File: config.mk
export PLATFORM = asap7
export DESIGN_NAME = trig_conditioner
export DESIGN_NICKNAME = d
export VERILOG_FILES = /design/src/rtl/trig_conditioner.sv
export SDC_FILE = /design/constraint.sdc
export NUM_CORES = 1
export LEC_CHECK = 0
export ABC_AREA = 1
export BUFFER_PORTS_ARGS = -buffer_cell BUFx2_ASAP7_75t_R
export CAP_MARGIN = 20
export CORE_ASPECT_RATIO = 1.25
export CORE_UTILIZATION = 53
export CORNER = WC
export DETAILED_ROUTE_END_ITERATION = 16
export PLACE_DENSITY = 0.77
export SLEW_MARGIN = 10
export SYNTH_ARGS = -nofsm -noshare
export SYNTH_HDL_FRONTEND = slang
export SYNTH_SLANG_ARGS = --single-unit
export TNS_END_PERCENT = 30
File: constraint.sdc
# times in ps, capacitances in fF
create_clock -name clk -period 320 [get_ports clk]
set_input_delay 32 -clock clk [delete_from_list [all_inputs] [get_ports clk]]
set_output_delay 32 -clock clk [all_outputs]
set_load 5 [all_outputs]
File: src/rtl/trig_conditioner.sv
// Trigger input conditioner: synchronizer, debounce FSM, holdoff lockout and
// accepted/dropped trigger counters.
module trig_conditioner #(
    parameter int SYNC_STAGES     = 2,
    parameter int DEBOUNCE_CYCLES = 16,
    parameter int HOLDOFF_CYCLES  = 32
) (
    input  logic       clk,
    input  logic       rst,
    input  logic       btn_in,
    input  logic       enable,
    output logic       level,
    output logic       trig_pulse,
    output logic       busy,
    output logic [7:0] trig_count,
    output logic [7:0] drop_count
);

    localparam int DB_W = $clog2(DEBOUNCE_CYCLES + 1);
    localparam int HO_W = $clog2(HOLDOFF_CYCLES + 1);

    // Entry into a CHK state already consumes one differing cycle, so the
    // counter only has to cover the remaining DEBOUNCE_CYCLES-1.
    localparam logic [DB_W-1:0] DB_LAST = DB_W'(DEBOUNCE_CYCLES - 2);
    localparam logic [HO_W-1:0] HO_LAST = HO_W'(HOLDOFF_CYCLES - 1);

    localparam logic [1:0] ST_LOW      = 2'd0;
    localparam logic [1:0] ST_RISE_CHK = 2'd1;
    localparam logic [1:0] ST_HIGH     = 2'd2;
    localparam logic [1:0] ST_FALL_CHK = 2'd3;

    localparam logic ST_IDLE = 1'b0;
    localparam logic ST_HOLD = 1'b1;

    logic [SYNC_STAGES-1:0] r_sync;
    logic [1:0]             r_db_state;
    logic [DB_W-1:0]        r_db_cnt;
    logic                   r_ho_state;
    logic [HO_W-1:0]        r_ho_cnt;
    logic                   r_trig;
    logic [7:0]             r_trig_count;
    logic [7:0]             r_drop_count;

    logic                   w_sync_in;
    logic [1:0]             w_db_state_nxt;
    logic [DB_W-1:0]        w_db_cnt_nxt;
    logic                   w_rise_evt;
    logic                   w_busy;
    logic                   w_accept;
    logic                   w_drop;

    always_ff @(posedge clk) begin
        if (rst) begin
            r_sync <= '0;
        end else begin
            r_sync <= {r_sync[SYNC_STAGES-2:0], btn_in};
        end
    end

    assign w_sync_in = r_sync[SYNC_STAGES-1];

    always_comb begin
        w_db_state_nxt = r_db_state;
        w_db_cnt_nxt   = r_db_cnt;
        w_rise_evt     = 1'b0;
        case (r_db_state)
            ST_LOW: begin
                if (w_sync_in) begin
                    w_db_state_nxt = ST_RISE_CHK;
                    w_db_cnt_nxt   = '0;
                end
            end
            ST_RISE_CHK: begin
                if (!w_sync_in) begin
                    w_db_state_nxt = ST_LOW;
                    w_db_cnt_nxt   = '0;
                end else if (r_db_cnt == DB_LAST) begin
                    w_db_state_nxt = ST_HIGH;
                    w_db_cnt_nxt   = '0;
                    w_rise_evt     = 1'b1;
                end else begin
                    w_db_cnt_nxt = r_db_cnt + DB_W'(1);
                end
            end
            ST_HIGH: begin
                if (!w_sync_in) begin
                    w_db_state_nxt = ST_FALL_CHK;
                    w_db_cnt_nxt   = '0;
                end
            end
            ST_FALL_CHK: begin
                if (w_sync_in) begin
                    w_db_state_nxt = ST_HIGH;
                    w_db_cnt_nxt   = '0;
                end else if (r_db_cnt == DB_LAST) begin
                    w_db_state_nxt = ST_LOW;
                    w_db_cnt_nxt   = '0;
                end else begin
                    w_db_cnt_nxt = r_db_cnt + DB_W'(1);
                end
            end
            default: begin
                w_db_state_nxt = ST_LOW;
                w_db_cnt_nxt   = '0;
            end
        endcase
    end

    always_ff @(posedge clk) begin
        if (rst) begin
            r_db_state <= ST_LOW;
            r_db_cnt   <= '0;
        end else begin
            r_db_state <= w_db_state_nxt;
            r_db_cnt   <= w_db_cnt_nxt;
        end
    end

    // A rise landing in the final HOLD cycle still sees busy=1 and is dropped.
    assign w_busy   = (r_ho_state == ST_HOLD);
    assign w_accept = w_rise_evt && enable && !w_busy;
    assign w_drop   = w_rise_evt && w_busy;

    always_ff @(posedge clk) begin
        if (rst) begin
            r_ho_state   <= ST_IDLE;
            r_ho_cnt     <= '0;
            r_trig       <= 1'b0;
            r_trig_count <= 8'd0;
            r_drop_count <= 8'd0;
        end else begin
            r_trig <= w_accept;
            if (w_accept) begin
                r_trig_count <= r_trig_count + 8'd1;
            end
            if (w_drop && (r_drop_count != 8'hFF)) begin
                r_drop_count <= r_drop_count + 8'd1;
            end
            case (r_ho_state)
                ST_IDLE: begin
                    if (w_accept) begin
                        r_ho_state <= ST_HOLD;
                        r_ho_cnt   <= '0;
                    end
                end
                default: begin
                    if (r_ho_cnt == HO_LAST) begin
                        r_ho_state <= ST_IDLE;
                        r_ho_cnt   <= '0;
                    end else begin
                        r_ho_cnt <= r_ho_cnt + HO_W'(1);
                    end
                end
            endcase
        end
    end

    assign level      = (r_db_state == ST_HIGH) || (r_db_state == ST_FALL_CHK);
    assign trig_pulse = r_trig;
    assign busy       = w_busy;
    assign trig_count = r_trig_count;
    assign drop_count = r_drop_count;

endmodule

**After elaboration in Yosys (flattened, before gate mapping)**

Cells that the tools add are included.

- Input bits: 4
- Register bits after elaboration: 33
- Logic and storage cells: 54

- Reductions and logical operators: 10
- Equal/unequal tests: 10
- Mux-type cells: 22
- $add $sub $neg: 4

Operator list:

| kind | number |
|---|---|
| 5-bit two-way mux | 5 |
| 5-bit case mux with 4 select lines | 1 |
| 6-bit two-way mux | 3 |
| 8-bit by 1-bit adder with 8-bit output, second input constant | 2 |
| 2-bit two-way mux | 6 |
| 8-bit inequality test, second input constant | 1 |
| 2-bit case mux with 4 select lines | 1 |
| 6-bit by 1-bit adder with 6-bit output, second input constant | 1 |
| 6-bit by 5-bit == test with 1-bit output, second input constant | 1 |
| 1-bit two-way mux | 6 |
| 3-bit inequality test, second input constant | 2 |
| 5-bit by 1-bit adder with 5-bit output, second input constant | 1 |
| 5-bit by 4-bit == test with 1-bit output, second input constant | 1 |
| 2-bit == test, second input constant | 2 |
| 1-bit logical AND | 4 |
| 2-bit inequality test, second input constant | 2 |
| 4-bit AND reduction | 1 |
| 2-bit by 1-bit == test with 1-bit output, second input constant | 1 |
| 2-bit zero test | 1 |
| 2-bit AND reduction | 1 |
| 2-bit nonzero test | 1 |
| 1-bit zero test | 1 |
| 1-bit logical OR | 1 |

**Depth between registers and ports, before layout**

- Word-level depth: 8
- Mapped depth: 7

**Worst setup path after synthesis**

Ideal clock, no wire load.

- Path kind: reg-to-reg
- Start point: reg r_db_state[1]
- End point: reg r_drop_count[0], in the netlist drop_count[0]
- Clock period less this slack: 360.4 ps
- Cell stages (with the launch flop): 7
- Arrival time: 330.4 ps
- Path buffers: 0
- Path slack: -40.4 ps
- Cell sequence: DFFHQNx1 INVx3 NOR3x2 NAND3x2 NOR2x2 AND2x4 NOR2x2

- Word-level cells in the longest chain between the ends: 4

Ends and longest elaborated chain:

| what | RTL line | source |
|---|---|---|
| start, declared | 36 | `logic [1:0] r_db_state;` |
| start signal, assigned | 114 | `r_db_state <= w_db_state_nxt;` |
| 2-bit by 1-bit == test with 1-bit output | 66 | `case (r_db_state)` |
| 1-bit two-way mux | 66 |  |
| 1-bit logical AND | 122 | `assign w_drop = w_rise_evt && w_busy;` |
| 1-bit logical AND | 136 | `if (w_drop && (r_drop_count != 8'hFF)) begin` |
| end signal, assigned | 137 | `r_drop_count <= r_drop_count + 8'd1;` |
| end, declared | 42 | `logic [7:0] r_drop_count;` |

No other way between the ends.
A chain may end at the register's enable or synchronous reset.

**Final worst setup path**

- Start point: reg r_db_state[1]
- End point: reg r_trig_count[5], in the netlist trig_count[5]

- Word-level cells in the longest chain between the ends: 4

Ends and longest elaborated chain:

| what | RTL line | source |
|---|---|---|
| 2-bit by 1-bit == test with 1-bit output | 66 |  |
| 1-bit two-way mux | 66 |  |
| 1-bit logical AND (2 in a row) | 121 | `assign w_accept = w_rise_evt && enable && !w_busy;` |
| end signal, assigned | 134 | `r_trig_count <= r_trig_count + 8'd1;` |
| end, declared | 41 | `logic [7:0] r_trig_count;` |

No other way between the ends.

==> flow_summary_export.csv <==
group,metric,value,unit
timing,worst_pin_slew,96.5,ps
clock_network,cts-root-buf,"BUFx2",
place,hpwl,344,um
detailed_routing,wl_m4,24,um
timing,worst_slack,-7.88,ps
hold_path,hp-start,"rst",
detailed_routing,dr.pass1.iters,3,
global_route,grt_pass1_wl,757,um
detailed_routing,drcViolationCount,0,
setup_path,crit_start,"r_db_state[1]$_SDFFE_PP0P_",
synth,ys_seq_area_share,33.8,%
setup_path,required,372,ps
setup_path,end_kind,"register",
clock_network,htree_levels,2,
floorplanning,die_area,87.1,um^2
synth,synthDistinctLibCells,26,
pwr,peakVddDrop,0.00140,V
synth,synth-seq-cells,33,
floorplanning,ioPinCount,23,
final_layout,nets,280,
synth,syn_nets,219,
timing,clock_skew,6.34,ps
place,dpl_cell_area,33.8,um^2
timing,rsz0062_at_grt,"yes",
setup_path,crit_path_cell_trace,"INVx3 -> NOR3x2 -> NAND3x1 -> NOR3x1 -> BUFx3 -> OAI21x1 -> AOI21x1",
final_layout,fin_area,35.6,um^2
setup_path,crit_path_top_delay_cell,"DFFHQNx1",
detailed_routing,wirelength_m2,162,um
place,port-buffer-count,22,
place,place_inst,323,
timing,max_slew_margin,69.9,%
detailed_routing,routed_wl,431,um
detailed_routing,wl_m3,227,um
synth,synthesis.area,28.4,um^2
detailed_routing,via_count,1863,
pwr,power_density,4250,nW/um^2
detailed_routing,viasPerCell,5.54,
setup_path,rr_startpoint,"r_db_state[1]$_SDFFE_PP0P_",
timing,maxSlewViolCount,0,
floorplanning,std_cell_rows,30,
detailed_routing,ant_nets,0,
synth,yosys_warnings,1,
clock_network,clkLatencyLatePin,74,ps
timing,hold_viol,0,
timing,min_period,328,ps
clock_network,cts_buffers,5,
global_route,grt_pass1_vias,1884,
setup_path,worstSetupStartpointType,"register",
setup_path,path_class,"reg2reg",
clock_network,tritoncts,"done",
hold_path,hold_class,"in2reg",
setup_path,slowest_delay,104,ps
timing,fmax,3.05,GHz
clock_network,clkSinkCount,33,
floorplanning,die_w,8.55,um
clock_network,clkTransAtPathRegs,45,ps
floorplanning,die_h,10.2,um
final_layout,layout-drive-gt1-share,44.2,%
setup_path,crit_family,"flip-flops",
global_route,grt_use_total,6.63,%
final_layout,antennaDiodeCount,0,
floorplanning,core-area,52.5,um^2
detailed_routing,drtIter0Drc,14,
detailed_routing,routedWlPerCell,1.28,um
floorplanning,initial_core_util,54.2,%
setup_path,crit_arrival,379,ps
job,drv_cap,0,
global_route,grt_overflow,0,
status,violations,"negative setup slack",
synth,synth_area_per_cell,0.132,um^2
timing,finalCritPeriodShare,102,%
pwr,p_leak,521,nW
setup_path,cp_max_fo,5,
place,place_congestion,0.497,
final_layout,area_growth,25.2,%
final_layout,stdcell_count,336,
global_route,grt_max_degree,24,
status,status,"finished with violations",
synth,synth_cells,215,
timing,finalSetupViolCount,17,
setup_path,crit_buf_inv,2,
clock_network,cts_max_path_buffers,2,
-- worst min-delay path: cells and delay by family --
family	cells	cell delay, ps
compound gates	1	18
buf+inv	2	44
simple gates	1	13
-- cell usage after synthesis --
cell / count / area share (%)
AND2x2: 7 / 2.2
AND2x4: 3 / 1.5
AND3x1: 3 / 0.92
AND5x1: 1 / 0.41
AO21x1: 6 / 1.8
AOI211x1: 1 / 0.62
AOI21x1: 22 / 9.0
AOI221x1: 1 / 0.72
BUFx2: 3 / 0.77
BUFx3: 1 / 0.31
BUFx6f: 2 / 1.0
DFFHQNx1: 33 / 34
INVx1: 29 / 4.5
INVx2: 5 / 1.0
INVx3: 1 / 0.26
NAND2x1: 23 / 7.1
NAND3x1: 3 / 1.7
NAND3x2: 2 / 2.1
NOR2x1: 16 / 4.9
NOR2x2: 3 / 1.5
NOR3x1: 3 / 1.7
NOR3x2: 3 / 3.1
OA21x2: 11 / 3.9
OAI21x1: 18 / 7.4
OR3x1: 3 / 0.92
XOR2x2: 12 / 6.8
-- path summary, 6_finish.rpt --
path	to	slack [ps]	depth (start not counted)
worst max-delay path	trig_count[5]$_SDFFE_PP0P_	-8	7
worst min-delay path	drop_count[0]$_SDFFE_PP0P_	8	4
worst max register to register	trig_count[5]$_SDFFE_PP0P_	-8	7
worst min register to register	r_sync[1]$_SDFF_PP0_	74	1
-- metrics by stage --
step	power [mW]	setup slack (ps)	TNS, ps	util [%]	hold WS [ps]
final	0.151	-7.88	-56.4	67.8	8.39
after global routing	0.156	-18.1	-319	67.8	2.47
after CTS	0.153	-7.35	-62.8	66.5	5.76
after detailed placement	0.106	-1.95	-4.96	64.5	69.4
after global placement	0.106	1.54	0	64.5	69.0
after floorplan	0.105	-37.1	-284	-	43.0
-- per-layer routing --
layer  track usage (%)  vias to the layer above  part of all wire, %
M1                   -                      802                    -
M2                13.3                      988                   38
M3                14.2                       57                   53
M4                1.99                       16                  5.6
M5                2.62                        0                  4.2
M6                   0                        0                    0
M7                   0                        -                    0
-- layout make-up --
cell class,instances,area (um^2)
multi-input combinational,141,16.8
tap,60,1.75
inverter,35,1.71
sequential,33,9.62
fill,290,16.9
clock buffer,7,0.554
timing repair buffer,60,5.21
-- report_power, final --
group | switching (mW) | internal (mW) | total, mW
Sequential | 0.000375 | 0.0957 | 0.0962
Combinational | 0.00374 | 0.00192 | 0.00610
Clock | 0.0298 | 0.0193 | 0.0490
Total | 0.0339 | 0.117 | 0.151
-- placed cells by master, fill, tap and decap left out, drive strengths merged --
master  instances
AND2           10
AND3            3
DFFHQN         33
XOR2           12
OA21           11
AO21            6
AND5            1
OR3             3
NOR2           19
NAND2          23
INV            35
BUF            67
AOI221          1
AOI21          22
AOI211          1
NAND3           5
OAI21          18
NOR3            6
-- what timing repair did --
item                                    4_1_cts  5_1_grt
hold buffers                                  1        0
pin swaps                                     8        6
setup buffers                                 3        2
endpoints found under the setup margin       27       36
gates resized for setup                       9       19
endpoints found under the hold margin         1        0
gates cloned                                  0        0
-- flip-flops by register name, summed over array words and instances, names as in the netlist --
signal,flops
trig_count,8
r_db_state,2
drop_count,8
r_ho_cnt,6
trig_pulse,1
r_sync,2
r_db_cnt,5
busy,1
-- kinds of logic after synthesis --
kind of cell | Yosys count | share of synthesized area (%)
buffers and inverters | 41 | 7.85
XOR/XNOR | 12 | 6.77
AND/OR/NAND/NOR | 70 | 28.0
AO/OA/AOI/OAI | 59 | 23.5
flip-flops | 33 | 33.8
No activity file was read; power rests on OpenSTA's default activity.
